The PDK used here is IHP SG13G2 with a modified .lib file: the timing, capacitance and power values were changed, while the .lef, .gds and wire RC files are unchanged. All results below are for the modified .lib, and differ from what the original PDK gives.

<file path="src/rtl/instr_cache_refill.sv">
// instr_cache_refill: refill engine (write side) of a direct-mapped I-cache.
// 16 blocks x 32 words. On a miss it invalidates the target block, fetches
// every word of the block over a req/ack handshake, writes the words, then
// writes the tag, sets the valid bit and pulses done_o.
// Optional feature macro: ICACHE_REFILL_CWF_EN (critical word first). When
// defined, the fetch starts at the missing word and wraps; otherwise it
// always starts at word 0.
module instr_cache_refill #(
  parameter int TAG_W    = 21,
  parameter int INDEX_W  = 4,
  parameter int OFFSET_W = 5
) (
  input  logic                                clk_i,
  input  logic                                rst_ni,
  input  logic                                miss_i,
  input  logic [TAG_W+INDEX_W+OFFSET_W-1:0]   miss_addr_i,
  input  logic                                flush_i,
  output logic                                busy_o,
  output logic                                done_o,
  output logic                                mem_req_o,
  output logic [TAG_W+INDEX_W+OFFSET_W-1:0]   mem_addr_o,
  input  logic                                mem_ack_i,
  input  logic [31:0]                         mem_data_i,
  output logic                                valid_clr_o,
  output logic                                wr_en_o,
  output logic [INDEX_W-1:0]                  wr_index_o,
  output logic [OFFSET_W-1:0]                 wr_offset_o,
  output logic [31:0]                         wr_data_o,
  output logic                                tag_wr_o,
  output logic [TAG_W-1:0]                    wr_tag_o
);

  localparam int ADDR_W = TAG_W + INDEX_W + OFFSET_W;

  localparam logic [2:0] IDLE   = 3'd0;
  localparam logic [2:0] INVAL  = 3'd1;
  localparam logic [2:0] REQ    = 3'd2;
  localparam logic [2:0] WRITE  = 3'd3;
  localparam logic [2:0] COMMIT = 3'd4;

  logic [2:0]          state_q,  state_d;
  logic [TAG_W-1:0]    tag_q,    tag_d;
  logic [INDEX_W-1:0]  index_q,  index_d;
  logic [OFFSET_W-1:0] offset_q, offset_d;
  logic [OFFSET_W-1:0] cnt_q,    cnt_d;
  logic [31:0]         data_q,   data_d;

  // Field split of the incoming word address.
  logic [TAG_W-1:0]    miss_tag;
  logic [INDEX_W-1:0]  miss_index;
  logic [OFFSET_W-1:0] start_offset;

  assign miss_tag   = miss_addr_i[ADDR_W-1 -: TAG_W];
  assign miss_index = miss_addr_i[OFFSET_W +: INDEX_W];

`ifdef ICACHE_REFILL_CWF_EN
  // Critical word first: begin with the word that missed.
  assign start_offset = miss_addr_i[OFFSET_W-1:0];
`else
  // Linear fill from word 0; the miss offset bits are not needed.
  logic unused_miss_offset;
  assign unused_miss_offset = ^miss_addr_i[OFFSET_W-1:0];
  assign start_offset       = '0;
`endif

  // Next-state and datapath-register update; flush overrides everything
  // outside IDLE and discards any ack seen in the same cycle.
  always_comb begin
    state_d  = state_q;
    tag_d    = tag_q;
    index_d  = index_q;
    offset_d = offset_q;
    cnt_d    = cnt_q;
    data_d   = data_q;
    case (state_q)
      IDLE: begin
        if (miss_i && !flush_i) begin
          tag_d    = miss_tag;
          index_d  = miss_index;
          offset_d = start_offset;
          cnt_d    = '0;
          state_d  = INVAL;
        end
      end
      INVAL: begin
        state_d = REQ;
      end
      REQ: begin
        if (mem_ack_i) begin
          data_d  = mem_data_i;
          state_d = WRITE;
        end
      end
      WRITE: begin
        // Offset wraps naturally at the block boundary.
        offset_d = offset_q + OFFSET_W'(1);
        cnt_d    = cnt_q + OFFSET_W'(1);
        state_d  = (cnt_q == '1) ? COMMIT : REQ;
      end
      COMMIT: begin
        state_d = IDLE;
      end
      default: begin
        state_d = IDLE;
      end
    endcase
    if (flush_i && (state_q != IDLE)) begin
      state_d  = IDLE;
      offset_d = offset_q;
      cnt_d    = cnt_q;
      data_d   = data_q;
    end
  end

  // State and latched fields; reset returns to IDLE with everything cleared.
  always_ff @(posedge clk_i or negedge rst_ni) begin
    if (!rst_ni) begin
      state_q  <= IDLE;
      tag_q    <= '0;
      index_q  <= '0;
      offset_q <= '0;
      cnt_q    <= '0;
      data_q   <= '0;
    end else begin
      state_q  <= state_d;
      tag_q    <= tag_d;
      index_q  <= index_d;
      offset_q <= offset_d;
      cnt_q    <= cnt_d;
      data_q   <= data_d;
    end
  end

  // Strobes are decoded straight from the state register.
  assign busy_o      = (state_q != IDLE);
  assign valid_clr_o = (state_q == INVAL);
  assign mem_req_o   = (state_q == REQ);
  assign wr_en_o     = (state_q == WRITE);
  assign tag_wr_o    = (state_q == COMMIT);
  assign done_o      = (state_q == COMMIT);

  // Address and write fields come from latched registers only, so they
  // are stable for the whole handshake.
  assign mem_addr_o  = {tag_q, index_q, offset_q};
  assign wr_index_o  = index_q;
  assign wr_offset_o = offset_q;
  assign wr_data_o   = data_q;
  assign wr_tag_o    = tag_q;

endmodule

</file>
<file path="config.mk">
export PLATFORM = ihp-sg13g2
export DESIGN_NAME = instr_cache_refill
export DESIGN_NICKNAME = d
export VERILOG_FILES = /design/src/rtl/instr_cache_refill.sv
export SDC_FILE = /design/constraint.sdc
export NUM_CORES = 1
export LEC_CHECK = 0
export ABC_CLOCK_PERIOD_IN_PS = 1700
export BUFFER_PORTS_ARGS = -buffer_cell sg13g2_buf_2
export CORE_AREA = 20 20 119 142
export DETAILED_ROUTE_END_ITERATION = 7
export DIE_AREA = 0 0 139 162
export LIB_FILES = /design/modified/sg13g2_stdcell_typ_1p20V_25C.lib
export PLACE_DENSITY = 0.89
export SLEW_MARGIN = 40
export SYNTH_ARGS = -nofsm -noshare
export SYNTH_HDL_FRONTEND = slang
export SYNTH_SLANG_ARGS = --single-unit
</file>
<file path="constraint.sdc">
create_clock -name clk_i -period 1.7 [get_ports clk_i]
set_clock_uncertainty 0.05 [all_clocks]
set_input_delay 0.17 -clock clk_i [delete_from_list [all_inputs] [get_ports clk_i]]
set_output_delay 0.17 -clock clk_i [all_outputs]
set_load 0.02 [all_outputs]
</file>
<file path="ihp-sg13g2_excerpts/config.mk">
# Some lines of ihp-sg13g2/config.mk
# A value set with ?= is a default, which the design's own settings replace.
export DONT_USE_CELLS += \
sg13g2_lgcp_1 \
sg13g2_sighold \
sg13g2_slgcp_1 \
sg13g2_dfrbp_2
export IO_PLACER_V ?= Metal2
export IO_PLACER_H ?= Metal3
export MIN_ROUTING_LAYER    ?= Metal2
export MAX_ROUTING_LAYER    ?= Metal5
</file>
<file path="ihp-sg13g2_excerpts/tech.lef">
# Some lines of ihp-sg13g2/lef/sg13g2_tech.lef
LAYER Metal1
  TYPE ROUTING ;
  DIRECTION HORIZONTAL ;
  PITCH 0.42 ;
  WIDTH 0.16 ;
END Metal1
LAYER Metal2
  TYPE ROUTING ;
  DIRECTION VERTICAL ;
  PITCH 0.48 ;
  WIDTH 0.20 ;
END Metal2
LAYER Metal3
  TYPE ROUTING ;
  DIRECTION HORIZONTAL ;
  PITCH 0.42 ;
  WIDTH 0.20 ;
END Metal3
LAYER Metal4
  TYPE ROUTING ;
  DIRECTION VERTICAL ;
  PITCH 0.48 ;
  WIDTH 0.20 ;
END Metal4
LAYER Metal5
  TYPE ROUTING ;
  DIRECTION HORIZONTAL ;
  PITCH 0.42 ;
  WIDTH 0.20 ;
END Metal5
# Some lines of ihp-sg13g2/lef/sg13g2_stdcell.lef
SITE CoreSite
  CLASS CORE ;
  SIZE 0.48 BY 3.78 ;
END CoreSite
</file>
<file path="ihp-sg13g2_excerpts/setRC.tcl">
# Some lines of ihp-sg13g2/setRC.tcl
# kohm/um and pF/um, for estimates until the routed wires are extracted.
set_layer_rc -layer Metal2 -resistance 2.53519E-03 -capacitance 1.69121E-04
set_layer_rc -layer Metal3 -resistance 1.54329E-03 -capacitance 1.82832E-04
set_layer_rc -layer Metal4 -resistance 6.31424E-04 -capacitance 1.66454E-04
set_layer_rc -layer Metal5 -resistance 6.84051E-04 -capacitance 8.57431E-05
set_wire_rc -signal -resistance 2.07259E-03 -capacitance 1.73072E-04
set_wire_rc -clock -resistance 2.48603E-03 -capacitance 1.44812E-04
</file>
<file path="ihp-sg13g2_excerpts/modified/cells.lib">
/* modified .lib (not the original values) */
/* An excerpt, not the whole library; the values are the modified ones that the flow read. It holds,
   for a selection of cell families, the type with the most instances after synthesis (run 1). It
   also covers part of the worst setup path after layout (run 1). Some of that path's arcs have
   their delay table, with only the index points near the path's slews and loads. Where several
   tables fit an arc's edges, the slowest sets its delay; tables that set no delay on this path are
   left out. The other tables are samples, cut to their first index points. Other cells, attributes
   and tables are omitted. */
/* /design/modified/sg13g2_stdcell_typ_1p20V_25C.lib (modified) */
library (sg13g2_stdcell_typ_1p20V_25C) {
  delay_model : table_lookup;
  capacitive_load_unit (1,pf);
  leakage_power_unit : "1pW";
  time_unit : "1ns";
  voltage_unit : "1V";
  nom_voltage : 1.2;
  power_lut_template (POWER_7x7ds1) {
    variable_1 : input_transition_time;
    variable_2 : total_output_net_capacitance;
  }
  lu_table_template (TIMING_DELAY_7x7ds1) {
    variable_1 : input_net_transition;
    variable_2 : total_output_net_capacitance;
  }
  power_lut_template (passive_POWER_7x1ds1) {
    variable_1 : input_transition_time;
  }
  cell (sg13g2_a21oi_1) {
    area : 9.072;
    cell_leakage_power : 41.2117;
    pin (Y) {
      direction : "output";
      function : "!((A1*A2)+B1)";
    }
    pin (A1) {
      direction : "input";
      capacitance : 0.00283308;
      rise_capacitance : 0.00280676;
      fall_capacitance : 0.0028594;
    }
    pin (A2) {
      direction : "input";
      capacitance : 0.00286652;
      rise_capacitance : 0.00291007;
      fall_capacitance : 0.00282297;
    }
    pin (B1) {
      direction : "input";
      capacitance : 0.00270559;
      rise_capacitance : 0.00277187;
      fall_capacitance : 0.00263932;
    }
  }
  cell (sg13g2_a21oi_2) {
    area : 14.5152;
    pin (Y) {
      direction : "output";
      function : "!((A1*A2)+B1)";
      timing () {
        related_pin : "A2";
        timing_sense : negative_unate;
        timing_type : combinational;
        cell_fall (TIMING_DELAY_7x7ds1) {
          index_1 ("0.0966, 0.174, 0.3294");
          index_2 ("0.001, 0.0468");
          values ( \
            "0.110608, 0.282252", \
            "0.139485, 0.334204", \
            "0.179177, 0.420001" \
          );
        }
      }
    }
    pin (A1) {
      direction : "input";
      capacitance : 0.00546426;
      rise_capacitance : 0.00541262;
      fall_capacitance : 0.00551588;
    }
    pin (A2) {
      direction : "input";
      capacitance : 0.00571546;
      rise_capacitance : 0.00580108;
      fall_capacitance : 0.00562985;
    }
    pin (B1) {
      direction : "input";
      capacitance : 0.0053017;
      rise_capacitance : 0.00543475;
      fall_capacitance : 0.00516865;
    }
  }
  cell (sg13g2_and2_1) {
    area : 9.072;
    cell_leakage_power : 61.9245;
    pin (X) {
      direction : "output";
      function : "(A*B)";
      timing () {
        related_pin : "A";
        timing_sense : positive_unate;
        timing_type : combinational;
        cell_rise (TIMING_DELAY_7x7ds1) {
          index_1 ("0.0186, 0.0966, 0.174");
          index_2 ("0.001, 0.0234, 0.039");
          values ( \
            "0.0662975, 0.135082, 0.178785", \
            "0.0984872, 0.168245, 0.211872", \
            "0.119611, 0.190195, 0.234048" \
          );
        }
      }
    }
    pin (A) {
      direction : "input";
      capacitance : 0.00272054;
      rise_capacitance : 0.00272248;
      fall_capacitance : 0.00271859;
    }
    pin (B) {
      direction : "input";
      capacitance : 0.00271365;
      rise_capacitance : 0.00277077;
      fall_capacitance : 0.00265653;
    }
  }
  cell (sg13g2_buf_1) {
    area : 7.2576;
    cell_leakage_power : 80.5314;
    pin (X) {
      direction : "output";
      function : "A";
      timing () {
        related_pin : "A";
        timing_sense : positive_unate;
        timing_type : combinational;
        cell_rise (TIMING_DELAY_7x7ds1) {
          index_1 ("0.0186, 0.0966");
          index_2 ("0.001, 0.0234, 0.039");
          values ( \
            "0.0601381, 0.139531, 0.192258", \
            "0.100399, 0.180566, 0.233379" \
          );
        }
      }
      internal_power () {
        related_pin : "A";
        rise_power (POWER_7x7ds1) {
          index_1 ("0.0186, 0.0966");
          index_2 ("0.001, 0.0234, 0.039");
          values ( \
            "0.00480011, 0.00514451, 0.00513567", \
            "0.00457216, 0.00485445, 0.00491896" \
          );
        }
      }
    }
    pin (A) {
      direction : "input";
      capacitance : 0.00242183;
      rise_capacitance : 0.00245322;
      fall_capacitance : 0.00239043;
    }
  }
  cell (sg13g2_dfrbpq_1) {
    area : 48.9888;
    cell_leakage_power : 193.996;
    pin (Q) {
      direction : "output";
      function : "IQ";
      timing () {
        related_pin : "CLK";
        timing_sense : non_unate;
        timing_type : rising_edge;
        cell_fall (TIMING_DELAY_7x7ds1) {
          index_1 ("0.0186, 0.0966, 0.174");
          index_2 ("0.0234, 0.039");
          values ( \
            "0.338771, 0.394844", \
            "0.399902, 0.456197", \
            "0.440813, 0.497047" \
          );
        }
      }
    }
    pin (CLK) {
      direction : "input";
      capacitance : 0.00271429;
      rise_capacitance : 0.00290996;
      fall_capacitance : 0.002486;
      internal_power () {
        rise_power (passive_POWER_7x1ds1) {
          index_1 ("0.0186, 0.0966, 0.174");
          values ( \
            "0.0127038, 0.0122596, 0.0122899" \
          );
        }
      }
    }
    pin (D) {
      direction : "input";
      capacitance : 0.00139123;
      rise_capacitance : 0.00138134;
      fall_capacitance : 0.00140113;
    }
    pin (RESET_B) {
      direction : "input";
      capacitance : 0.00498493;
      rise_capacitance : 0.00499466;
      fall_capacitance : 0.00497681;
    }
    ff (IQ,IQN) {
      clear : "RESET_B'";
      clocked_on : "CLK";
      next_state : "D";
    }
  }
  cell (sg13g2_inv_1) {
    area : 5.4432;
    cell_leakage_power : 40.9521;
    pin (Y) {
      direction : "output";
      function : "!(A)";
      timing () {
        related_pin : "A";
        timing_sense : negative_unate;
        timing_type : combinational;
        cell_rise (TIMING_DELAY_7x7ds1) {
          index_1 ("0.0186, 0.0966, 0.174");
          index_2 ("0.001, 0.0234");
          values ( \
            "0.0246776, 0.101876", \
            "0.0478001, 0.152855", \
            "0.0593512, 0.193236" \
          );
        }
      }
    }
    pin (A) {
      direction : "input";
      capacitance : 0.00275275;
      rise_capacitance : 0.00280243;
      fall_capacitance : 0.00270308;
    }
  }
  cell (sg13g2_mux2_1) {
    area : 18.144;
    cell_leakage_power : 184.754;
    pin (X) {
      direction : "output";
      function : "(!S*A0)+(S*A1)";
      timing () {
        related_pin : "S";
        timing_sense : negative_unate;
        timing_type : combinational;
        when : "(A0 * !A1)";
        cell_fall (TIMING_DELAY_7x7ds1) {
          index_1 ("0.0966, 0.174, 0.3294, 0.6408");
          index_2 ("0.001, 0.0234");
          values ( \
            "0.228749, 0.316536", \
            "0.257044, 0.344673", \
            "0.29763, 0.385385", \
            "0.356995, 0.444781" \
          );
        }
      }
      internal_power () {
        related_pin : "S";
        rise_power (POWER_7x7ds1) {
          index_1 ("0.0186, 0.0966");
          index_2 ("0.001, 0.0234");
          values ( \
            "0.00762449, 0.00794419", \
            "0.00754776, 0.00785125" \
          );
        }
      }
    }
    pin (A0) {
      direction : "input";
      capacitance : 0.00216883;
      rise_capacitance : 0.00220195;
      fall_capacitance : 0.0021357;
    }
    pin (A1) {
      direction : "input";
      capacitance : 0.00225;
      rise_capacitance : 0.00228298;
      fall_capacitance : 0.00221701;
    }
    pin (S) {
      direction : "input";
      capacitance : 0.00393924;
      rise_capacitance : 0.00397534;
      fall_capacitance : 0.00390314;
    }
  }
  cell (sg13g2_nand3_1) {
    area : 9.072;
    cell_leakage_power : 47.0798;
    pin (Y) {
      direction : "output";
      function : "!(A*B*C)";
      timing () {
        related_pin : "A";
        timing_sense : negative_unate;
        timing_type : combinational;
        cell_rise (TIMING_DELAY_7x7ds1) {
          index_1 ("0.0186, 0.0966, 0.174");
          index_2 ("0.001, 0.0234");
          values ( \
            "0.0427831, 0.149277", \
            "0.0823213, 0.221055", \
            "0.101941, 0.278093" \
          );
        }
      }
    }
    pin (A) {
      direction : "input";
      capacitance : 0.00311015;
      rise_capacitance : 0.003149;
      fall_capacitance : 0.0030713;
    }
    pin (B) {
      direction : "input";
      capacitance : 0.00325025;
      rise_capacitance : 0.0033641;
      fall_capacitance : 0.0031364;
    }
    pin (C) {
      direction : "input";
      capacitance : 0.0032175;
      rise_capacitance : 0.00334827;
      fall_capacitance : 0.00308674;
    }
  }
  cell (sg13g2_nor2_1) {
    area : 7.2576;
    cell_leakage_power : 34.8279;
    pin (Y) {
      direction : "output";
      function : "!(A+B)";
      timing () {
        related_pin : "B";
        timing_sense : negative_unate;
        timing_type : combinational;
        cell_rise (TIMING_DELAY_7x7ds1) {
          index_1 ("0.0966, 0.174, 0.3294");
          index_2 ("0.001, 0.0234");
          values ( \
            "0.0583183, 0.203188", \
            "0.0706742, 0.236449", \
            "0.0875366, 0.294866" \
          );
        }
      }
    }
    pin (A) {
      direction : "input";
      capacitance : 0.00282783;
      rise_capacitance : 0.00280133;
      fall_capacitance : 0.00285434;
    }
    pin (B) {
      direction : "input";
      capacitance : 0.00271473;
      rise_capacitance : 0.00278328;
      fall_capacitance : 0.00264617;
    }
  }
  cell (sg13g2_nor4_1) {
    area : 10.8864;
    pin (Y) {
      direction : "output";
      function : "!(A+B+C+D)";
      timing () {
        related_pin : "D";
        timing_sense : negative_unate;
        timing_type : combinational;
        cell_rise (TIMING_DELAY_7x7ds1) {
          index_1 ("0.0966, 0.174, 0.3294");
          index_2 ("0.001, 0.0234");
          values ( \
            "0.0957404, 0.36616", \
            "0.114737, 0.393262", \
            "0.142229, 0.450934" \
          );
        }
      }
    }
    pin (A) {
      direction : "input";
      capacitance : 0.00277768;
      rise_capacitance : 0.00274573;
      fall_capacitance : 0.00280961;
    }
    pin (B) {
      direction : "input";
      capacitance : 0.00279279;
      rise_capacitance : 0.0027843;
      fall_capacitance : 0.00280127;
    }
    pin (C) {
      direction : "input";
      capacitance : 0.00276427;
      rise_capacitance : 0.00277714;
      fall_capacitance : 0.00275139;
    }
    pin (D) {
      direction : "input";
      capacitance : 0.00263431;
      rise_capacitance : 0.00271975;
      fall_capacitance : 0.00254888;
    }
  }
  cell (sg13g2_o21ai_1) {
    area : 9.072;
    cell_leakage_power : 49.3896;
    pin (Y) {
      direction : "output";
      function : "!((A1+A2)*B1)";
      timing () {
        related_pin : "A1";
        timing_sense : negative_unate;
        timing_type : combinational;
        cell_rise (TIMING_DELAY_7x7ds1) {
          index_1 ("0.0186, 0.0966");
          index_2 ("0.001, 0.0234, 0.039");
          values ( \
            "0.078873, 0.26388, 0.390561", \
            "0.112511, 0.302118, 0.429133" \
          );
        }
      }
    }
    pin (A1) {
      direction : "input";
      capacitance : 0.00360756;
      rise_capacitance : 0.00370667;
      fall_capacitance : 0.00350844;
    }
    pin (A2) {
      direction : "input";
      capacitance : 0.00357444;
      rise_capacitance : 0.00377447;
      fall_capacitance : 0.00337442;
    }
    pin (B1) {
      direction : "input";
      capacitance : 0.0034343;
      rise_capacitance : 0.00353059;
      fall_capacitance : 0.00333801;
    }
  }
  cell (sg13g2_or3_1) {
    area : 12.7008;
    cell_leakage_power : 74.373;
    pin (X) {
      direction : "output";
      function : "(A+B+C)";
      timing () {
        related_pin : "A";
        timing_sense : positive_unate;
        timing_type : combinational;
        cell_rise (TIMING_DELAY_7x7ds1) {
          index_1 ("0.0186, 0.0966");
          index_2 ("0.001, 0.0234, 0.039");
          values ( \
            "0.0923157, 0.189042, 0.251547", \
            "0.150782, 0.248072, 0.31052" \
          );
        }
      }
    }
    pin (A) {
      direction : "input";
      capacitance : 0.0022051;
      rise_capacitance : 0.00221409;
      fall_capacitance : 0.00219611;
    }
    pin (B) {
      direction : "input";
      capacitance : 0.00214849;
      rise_capacitance : 0.00217972;
      fall_capacitance : 0.00211725;
    }
    pin (C) {
      direction : "input";
      capacitance : 0.00204262;
      rise_capacitance : 0.00212448;
      fall_capacitance : 0.00196076;
    }
  }
  cell (sg13g2_xor2_1) {
    area : 14.5152;
    cell_leakage_power : 79.4713;
    pin (X) {
      direction : "output";
      function : "(A^B)";
      timing () {
        related_pin : "A";
        timing_sense : non_unate;
        timing_type : combinational;
        cell_rise (TIMING_DELAY_7x7ds1) {
          index_1 ("0.0186, 0.0966");
          index_2 ("0.001, 0.0234, 0.039");
          values ( \
            "0.0781058, 0.253587, 0.373774", \
            "0.116162, 0.29761, 0.418188" \
          );
        }
      }
    }
    pin (A) {
      direction : "input";
      capacitance : 0.00654961;
      rise_capacitance : 0.00662756;
      fall_capacitance : 0.00647164;
    }
    pin (B) {
      direction : "input";
      capacitance : 0.0058546;
      rise_capacitance : 0.00594712;
      fall_capacitance : 0.00576207;
    }
  }
}
</file>
(results with the modified .lib)
## Cells and area after synthesis (run 1), for the excerpt's cell types

Cells by type:

| library cell | number | total area (µm²) |
|---|---|---|
| dfrbpq_1 | 70 | 3429.2 |
| mux2_1 | 59 | 1070.5 |
| buf_1 | 32 | 232.2 |
| a21oi_1 | 7 | 63.5 |
| nand3_1 | 7 | 63.5 |
| o21ai_1 | 7 | 63.5 |
| and2_1 | 6 | 54.4 |
| nor2_1 | 6 | 43.5 |
| inv_1 | 4 | 21.8 |
| or3_1 | 3 | 38.1 |
| nor4_1 | 3 | 32.7 |
| xor2_1 | 2 | 29.0 |
| a21oi_2 | 1 | 14.5 |
| other types (12) | 23 | 243.1 |
| all cells | 230 | 5399.7 |

## Worst setup path after layout (run 1), arc by arc

Extracted parasitics: loads include the wires, and delays are computed at the effective capacitance, not at the whole load.

| launch | value |
|---|---|
| kind | reg-to-reg |
| launch clock arrival | 0.4173 ns |

Arcs:

| library cell | pins | transitions | wire delay to the input (ns) | input transition (ns) | fanout | output load (pF) | arc delay (ns) | arrival at the output (ns) |
|---|---|---|---|---|---|---|---|---|
| dfrbpq_1 | CLK->Q | rise->fall | 0.0000 | 0.0405 | 7 | 0.0282 | 0.3728 | 0.7902 |
| nor2_1 | B->Y | fall->rise | 0.0004 | 0.1489 | 3 | 0.0142 | 0.1606 | 0.9512 |
| a21oi_2 | A2->Y | rise->fall | 0.0001 | 0.1498 | 7 | 0.0296 | 0.2473 | 1.1985 |
| nor4_1 | D->Y | fall->rise | 0.0001 | 0.1813 | 2 | 0.0117 | 0.2502 | 1.4488 |
| mux2_1 | S->X | rise->fall | 0.0002 | 0.2581 | 1 | 0.0049 | 0.2942 | 1.7431 |

| end of the path | value |
|---|---|
| data arrival time | 1.7432 ns |
| data required time | 1.8753 ns |
| path slack | 0.1321 ns |

(results with the modified .lib)
==> impl_results.md, run 1 <==
* Metal2 WL at 8490 µm
* Worst R2R Setup Slack at roughly 130 ps
* Total Die Area at 0.0225 mm²
* Root Buffer: buf_4
* H-tree depth at 4
* Critical path's slowest cell: dfrbpq_1
* Largest stage delay, worst path at about 370 ps
* Worst rel slew slack at 0.883
* Final hold vios at 0
* Crit-path cells: nor2_1 > a21oi_2 > nor4_1 > mux2_1
* DR vias at roughly 2500
* Die width at ~140 µm
* Die Ht at 162 µm
* Worst slew pin tran at 293 ps
* Max cap viols at 0
* Post-synthesis mux area share at 0.198
* Pin count of the biggest net entering global routing at 17
* Maximum clock rate at between 0.6 and 0.7 GHz
* Worst Setup Start Kind: flip-flop
* Power share of the clock group at 0.200
* Total gr overflow at 0
* Post-Syn Area at ~0.0054 mm²
* Static Leak at ~200 nW
* Synth cell types at 25
* Fill cells at between 400 and 500
* Antenna-violating nets left at 0
* Metal4 routed wirelength at about 450 µm
* Cell Pwr Density at just under 700 mW/mm²
* CTS buffer count at 17
* RR Endpoint: wr_offset_o[1]
* Setup CP Type: flip-flop to flip-flop
* Placed cell count at 380
* Clock Sink Count at 70
* Cells after Synth at 230
* Hold Path Class: input port to asynchronous set/reset pin
* Hpwl dp at 10400 µm
* CTS tree: done
* GR Util All Layers at 0.0887
* Register area share after synthesis at 0.635
* I/O pin total at between 150 and 200
* Status: complete, but fails checks
* Mean Syn Cell Area at approximately 23 µm²
* CP max FO at 7
* Initial core utilization at 0.468
* Tmin final at 1570 ps
* Num tapcells at 0
* Cell Count, Final, Fillers Out at about 470
* Switching share of power at 0.230
* CP Capture Type: flip-flop
* Global-route wire length before repair at between 20000 and 25000 µm
* Xor/xnor share of the synthesized area at 0.00538
* Clk slew on worst S/H paths at about 40 ps
* Top sig layer: Metal4
* Gate power share at 0.211
* Vias in the first global route at around 2700
* Failing checks: fanout limit
* Synth warn at 1
* Internal at 4.42 mW
* # setup viols final at 0
* Synth top area share at 0.635
* Clk buf depth at 2
* DRT Wirelength at 14500 µm
* Reg2Reg Depth at 4
* ANT cells at 0
* Via/cell ratio at about 5.4
* Row cnt at 31
* CP Data Arrival Time at between 1500 and 2000 ps
* Area added between synthesis and finish at 52.8%
* Core area at around 0.012 mm²
* DRT Pass-1 Iters at 4
* Final TNS setup at 0 ps
* Simple-gate share of the synthesized area at 0.0692
* Global placer's final weighted congestion at approximately 0.57
* Part of the power in registers at 0.588
* Worst-skew pair later-pin latency at 420 ps
* Main area contributors after synthesis: dfrbpq_1 64%, mux2_1 20%, buf_1 4.3%
* Compound-cell area share of the yosys netlist at 0.0286
* Initial antenna violation count at 0
* Final WS setup at 132 ps
* Syn_nets at about 300
* Crit share post-route at 0.922
* Nets@finish at roughly 530
* Max IR drop VDD at approximately 11000 µV
* DR WL/cell at around 31 µm
* Layout cell share with drive strength beyond 1 at 0.424
* Max-fanout violation count at 1
* Largest family of logic cells by synthesized area: multiplexers
* Fin Hold WS at about 64 ps
* Slew Viols, Final at 0
* Metal3 wire length at between 5000 and 6000 µm
* RR Startpoint: state_q[0]
* Port bufs at 159
* Synth area leader: dfrbpq_1
* #FFs+latches synth at 70
* Starting DRT DRC Count at 109
* NetSw at about 1.3 mW
* Fin util at 0.716
* # DRC at 0
* WP data required at roughly 1900 ps
* Setup WS pre-CTS at 45.9 ps
## flip-flops by register name, summed over array words and instances, names as in the netlist
register / cells
wr_data_o: 32
cnt_q: 5
wr_tag_o: 21
wr_index_o: 4
state_q: 3
wr_offset_o: 5
## area by class of cell
class                           instances  area (µm²)  area share
Multi-Input combinational cell        117        1630       0.198
Sequential cell                        70        3430       0.416
Timing Repair Buffer                  249        2680       0.325
Inverter                                4        21.8     0.00264
Clock buffer                           27         483      0.0585
## routing by layer
layer | vias up | GRT usage
Metal1 | 1294 | -
Metal2 | 1170 | 0.245
Metal3 | 54 | 0.121
Metal4 | 0 | 0.00562
Metal5 | - | 0
## worst max-delay path: cells and delay by family (launching register included)
family	cells	cell delay [ps]
AOI/OAI and AO/OA	1	250
DFF	1	370
muxes	1	290
and+or+nand+nor	2	410
## how the worst max path moves through the flow
stage / end / depth (start not counted) / slack (ps) / from
final: wr_offset_o[1] / 4 / 130 / state_q[0]
after global routing: wr_data_o[11] / 5 / -5 / state_q[1]
after CTS: wr_data_o[27] / 5 / 10 / state_q[1]
after detailed placement: wr_data_o[27] / 5 / 50 / state_q[1]
after global placement: wr_data_o[2] / 5 / 110 / state_q[1]
after floorplan: cnt_q[1] / 4 / 250 / state_q[0]
## logic make-up (layout without fill, tap and decap cells)
family,Yosys count,count (layout)
compound gates,16,16
xor+xnor,2,2
buf+inv,43,280
flops,70,70
mux,59,59
simple gates,40,40
## synthesized netlist by cell type
| master | n |
|---|---|
| or2_1 | 1 |
| buf_4 | 2 |
| or3_1 | 3 |
| buf_8 | 1 |
| inv_1 | 4 |
| nand3b_1 | 1 |
| nand3_1 | 7 |
| nor3_1 | 2 |
| buf_1 | 32 |
| a21oi_1 | 7 |
| a21o_1 | 1 |
| nand2_2 | 1 |
| and2_1 | 6 |
| a21oi_2 | 1 |
| nor4_1 | 3 |
| nand2_1 | 2 |
| dfrbpq_1 | 70 |
| xor2_1 | 2 |
| mux2_1 | 59 |
| nand4_1 | 2 |
| o21ai_1 | 7 |
| buf_2 | 4 |
| nor2b_1 | 4 |
| nand2b_1 | 2 |
| nor2_1 | 6 |
## timing repair
| action | 4_1_cts | 5_1_grt |
|---|---|---|
| endpoints found under the setup margin | 0 | 37 |
| endpoints found under the hold margin | 58 | 0 |
| setup buffers | 0 | 1 |
| resized for setup | 0 | 5 |
| hold buffers | 59 | 0 |
## layout by cell type (no fill, tap or decap), types with 3 or more instances in the layout
cell / count
o21ai_1: 7
nor2_1: 5
buf_1: 24
mux2_1: 59
buf_8: 18
nand3_1: 7
and2_1: 6
dlygate4sd3_1: 59
a21oi_1: 7
dfrbpq_1: 68
or3_1: 3
buf_2: 172
nor2b_1: 4
buf_4: 3
inv_1: 4
nor4_1: 3
## stage by stage
stage	total power [mW]	instance area (µm²)
final	5.74	8250
after global routing	5.94	8250
after global placement	4.49	6780
after floorplan	3.99	5400
after CTS	5.76	8230
after detailed placement	4.53	6780
## power groups by stage
stage                     Clock, mW  Combinational [mW]  Sequential (mW)
after global placement            0                1.11             3.38
final                          1.15                1.21             3.38
after global routing           1.24                1.29             3.41
after detailed placement          0                1.13             3.40
after CTS                      1.17                1.21             3.37
after floorplan                   0               0.395             3.60
No activity file was read; power rests on OpenSTA's default activity.
==> inputs of run 2 (changes only) <==
--- a/config.mk
+++ b/config.mk
@@ -11,7 +11,7 @@
 export DETAILED_ROUTE_END_ITERATION = 7
 export DIE_AREA = 0 0 139 162
 export LIB_FILES = /design/modified/sg13g2_stdcell_typ_1p20V_25C.lib
-export PLACE_DENSITY = 0.89
+export PLACE_DENSITY = 0.85
 export SLEW_MARGIN = 40
 export SYNTH_ARGS = -nofsm -noshare
 export SYNTH_HDL_FRONTEND = slang
(results with the modified .lib)
==> impl_results.md, run 2 (synthesis results as in run 1) <==
* Num tapcells at 0
* WP data required at 1870 ps
* CTS tree: done
* Max cap viols at 0
* RR Endpoint: wr_data_o[8]
* Total Die Area at between 0.02 and 0.025 mm²
* Final hold vios at 0
* Crit share post-route at 0.936
* Cell Pwr Density at approximately 700 mW/mm²
* Starting DRT DRC Count at around 140
* Via/cell ratio at roughly 5.5
* Most common cell after layout, fill and taps aside: buf_2
* Area added between synthesis and finish at 52.8%
* CP max FO at 8
* CTS buffer count at 17
* DR vias at ~2600
* H-tree depth at 4
* RSZ-0062 raised after global routing: false
* Fill cells at 477
* # DRC at 0
* Total gr overflow at 0
* Max IR drop VDD at 7450 µV
* Final TNS setup at 0 ps
* Core area at approximately 0.012 mm²
* CP Data Arrival Time at 1760 ps
* Fin util at 0.715
* Failing checks: fanout limit
* Hold Path Class: input port to asynchronous set/reset pin
* Initial core utilization at 0.468
* Layout cell share with drive strength beyond 1 at 0.423
* Antenna-violating nets left at 0
* Slew Viols, Final at 0
* Die width at 139 µm
* Setup CP Type: flip-flop to flip-flop
* Clk buf depth at 2
* Global placer's final weighted congestion at slightly below 0.6
* Max-fanout violation count at 1
* Reg2Reg Depth at 5
* Worst-skew pair later-pin latency at around 420 ps
* Port bufs at between 150 and 200
* Worst R2R Setup Slack at between 100 and 150 ps
* DRT Pass-1 Iters at 4
* Global-route wire length before repair at 22200 µm
* Pin count of the biggest net entering global routing at 17
* # setup viols final at 0
* GR Util All Layers at 0.0935
* Status: complete, but fails checks
* DRT Wirelength at 15200 µm
* Clk slew on worst S/H paths at 40 ps
* Tmin final at about 1600 ps
* Static Leak at roughly 200 nW
* Max FFs per register at 32
* Initial antenna violation count at 0
* Vias in the first global route at 2709
* CP Capture Type: flip-flop
* I/O pin total at 165
* Highest-count cells in the layout ignoring fill and taps: 172 x buf_2, 67 x dfrbpq_1, 59 x mux2_1, 59 x dlygate4sd3_1, 25 x buf_1
* Clock Sink Count at 70
* DR WL/cell at ~32 µm
* Worst rel slew slack at 0.882
* Fin Hold WS at slightly below 90 ps
* Hpwl dp at roughly 10000 µm
* Die Ht at around 160 µm
* Row cnt at 31
* Worst slew pin tran at roughly 300 ps
* Root Buffer: buf_4
* Nets@finish at between 500 and 600
* Maximum clock rate at roughly 0.63 GHz
* Worst Setup Start Kind: flip-flop
* ANT cells at 0
* RR Startpoint: state_q[1]
run 2: changes by cell type in the layout (fill, tap and decap cells not counted), sizes merged:
cell / change
buf: +1
run 2: timing repair:
action                                  CTS  global route
resized for setup                         0             4
hold endpoints to repair                 58             0
hold buffers                             59             0
endpoints found under the setup margin    0            31
setup buffers                             0             0
run 2: area by class of cell:
type                       instances  area, µm²  share of cell area
sequential                        70       3430               0.416
timing repair buffer             250       2680               0.325
multi-input combinational        117       1630               0.197
clock buffer                      27        483              0.0585
inverter                           4       21.8             0.00264
run 2: metal layers:
metal,routed length [µm],global-route usage,vias up
Metal4,565,0.00749,0
Metal3,5780,0.126,73
Metal2,8850,0.259,1202
Metal5,0,0,-
Metal1,-,-,1302
run 2: critical path, cell delays in order (launching register included):
cell	delay (ps)
dfrbpq_2	370
nor2b_1	150
nand3_1	200
buf_4	180
buf_1	200
mux2_1	240
run 2: metrics by stage:
stage / instances / power, mW / instance area, µm² / setup WS, ps
after floorplan: 230 / 3.99 / 5400 / 254
after global placement: 382 / 4.48 / 6790 / 146
after detailed placement: 382 / 4.53 / 6790 / 84.1
after CTS: 468 / 5.76 / 8240 / 12.0
after global routing: 468 / 5.97 / 8250 / 19.1
final: 468 / 5.78 / 8250 / 108
run 2: worst max path at each step:
stage               startpoint       endpoint  cells after the start
global placement    state_q[2]    wr_tag_o[3]                      4
floorplan           state_q[0]       cnt_q[1]                      4
detailed placement  state_q[1]   wr_data_o[8]                      5
CTS                 state_q[1]  wr_data_o[14]                      5
global route        state_q[2]        wr_en_o                      4
finish              state_q[1]   wr_data_o[8]                      5
run 2: power by group:
part           total [mW]  switching, mW  internal, mW
Sequential           3.39          0.188          3.20
Clock                1.17          0.471         0.696
Combinational        1.23          0.697         0.529
Total                5.78           1.36          4.42
==> inputs of run 3 (changes only) <==
--- a/config.mk
+++ b/config.mk
@@ -7,9 +7,9 @@
 export LEC_CHECK = 0
 export ABC_CLOCK_PERIOD_IN_PS = 1700
 export BUFFER_PORTS_ARGS = -buffer_cell sg13g2_buf_2
-export CORE_AREA = 20 20 119 142
+export CORE_AREA = 20 20 112 151
 export DETAILED_ROUTE_END_ITERATION = 7
-export DIE_AREA = 0 0 139 162
+export DIE_AREA = 0 0 132 171
 export LIB_FILES = /design/modified/sg13g2_stdcell_typ_1p20V_25C.lib
 export PLACE_DENSITY = 0.85
 export SLEW_MARGIN = 40
(results with the modified .lib)
==> impl_results.md, run 3 (synthesis results as in run 1) <==
* Status: complete, but fails checks
* Failing checks: fanout limit
* Cell Pwr Density at around 700 mW/mm²
* Clk slew on worst S/H paths at around 40 ps
* Cell Count, Final, Fillers Out at 465
* Worst rel slew slack at 0.876
* Most common cell after layout, fill and taps aside: buf_2
* Area added between synthesis and finish at 51.9%
* Global placer's final weighted congestion at approximately 0.57
* Total Die Area at between 0.02 and 0.025 mm²
* Max FFs per register at 32
* H-tree depth at 4
* Setup WS pre-CTS at about 29 ps
* CP bufs+invs at 1
* Tmin final at 1610 ps
* Initial core utilization at 0.472
* Highest-count cells in the layout ignoring fill and taps: 177 x buf_2, 67 x dfrbpq_1, 59 x mux2_1, 59 x dlygate4sd3_1, 21 x buf_1
* Core area at about 0.011 mm²
* NetSw at 1.34 mW
* CP Capture Type: flip-flop
* Setup CP Type: flip-flop to flip-flop
* CTS buffer count at 17
* Metal4 routed wirelength at about 560 µm
* DRT Wirelength at ~15000 µm
* Max cap viols at 0
* Final WS setup at approximately 89 ps
* DR WL/cell at 32.3 µm
* Layout cell share with drive strength beyond 1 at 0.430
* CP max FO at 8
* Static Leak at between 150 and 200 nW
* Placed cell count at 375
* CP Data Arrival Time at ~1800 ps
* Hold Path Class: input port to asynchronous set/reset pin
* Internal at about 4.4 mW
* Multi-input logic area at about 0.0016 mm²
* Power share of the clock group at 0.200
* Maximum clock rate at about 0.62 GHz
* Crit-path cells: nor4_1 > and2_1 > buf_1 > mux2_1
* Fill cells at 447
* Max-fanout violation count at 1
* Worst-skew pair later-pin latency at between 400 and 500 ps
* Die width at 132 µm
* Global-route wire length before repair at ~21000 µm
* Switching share of power at 0.232
* Worst Setup Start Kind: flip-flop
* Antenna-violating nets left at 0
* Clock Sink Count at 70
* DR vias at around 2600
* Crit share post-route at 0.948
* Port bufs at 159
* I/O pin total at around 170
* CP top delay family: simple AND/OR/NAND/NOR gates
* Final hold vios at 0
* Die Ht at between 150 and 200 µm
* Via/cell ratio at 5.49
* GR Util All Layers at 0.0899
* Num tapcells at 0
* Vias in the first global route at about 2600
* ANT cells at 0
* Total gr overflow at 0
* Clk buf depth at 2
* Worst slew pin tran at between 300 and 400 ps
* Slew Viols, Final at 0
* CTS tree: done
* Root Buffer: buf_4
* Hpwl dp at roughly 10000 µm
* Max IR drop VDD at 3580 µV
* Largest stage delay, worst path at roughly 350 ps
* Starting DRT DRC Count at between 100 and 150
* Pin count of the biggest net entering global routing at 17
* Worst R2R Setup Slack at between 80 and 90 ps
* Metal3 wire length at ~5200 µm
* WP data required at between 1500 and 2000 ps
* Nets@finish at around 520
* Row cnt at 33
* Fin Hold WS at 48.4 ps
* Register area at ~0.0034 mm²
* Final TNS setup at 0 ps
* # DRC at 0
* Initial antenna violation count at 0
* Total power at ~5.8 mW
* Metal2 WL at roughly 9200 µm
* RSZ-0062 raised after global routing: false
* Critical path's slowest cell: dfrbpq_2
* DRT Pass-1 Iters at 4
* Part of the power in registers at 0.589
* Gate power share at 0.211
* # setup viols final at 0
run 3: stage by stage:
| step | instance area [µm²] | utilization |
|---|---|---|
| 6_report | 8200 | 0.717 |
| 5_1_grt | 8200 | 0.717 |
| 4_1_cts | 8160 | 0.713 |
| 3_5_place_dp | 6710 | 0.587 |
| 3_3_place_gp | 6710 | 0.587 |
| 2_1_floorplan | 5400 | - |
run 3: power groups by stage:
stage               logic [mW]  clock network [mW]  registers, mW
finish                    1.22                1.15           3.39
detailed placement        1.12                   0           3.40
floorplan                0.395                   0           3.60
global placement          1.10                   0           3.38
CTS                       1.20                1.16           3.37
global route              1.29                1.22           3.43
run 3: worst paths after layout:
check | startpoint | end | cells after the start
hold / removal | rst_ni | state_q[1] | 1
hold reg to reg | wr_data_o[22] | wr_data_o[22] | 1
setup reg to reg | state_q[1] | wr_tag_o[20] | 4
min in group clk_i | miss_i | wr_tag_o[10] | 3
setup / recovery | state_q[1] | wr_tag_o[20] | 4
max in group asynchronous | rst_ni | wr_data_o[27] | 3
run 3: timing repair:
item                                    in CTS  in global routing
hold buffers                                59                  0
setup buffers                                0                  4
gates resized for setup                      0                  6
hold endpoints to repair                    58                  0
endpoints found under the setup margin       0                 46
run 3: layout make-up:
type	instances	area share
multi-input combinational	117	0.199
timing repair buffer	247	0.321
inverter	4	0.00265
sequential	70	0.419
clock buffer	27	0.0588
run 3: layer usage:
metal   vias to the layer above  share of wire  track usage
Metal3                       62           0.35        0.105
Metal5                        -        0.00060            0
Metal4                        2          0.037      0.00318
Metal2                     1197           0.61        0.276
Metal1                     1290              -            -
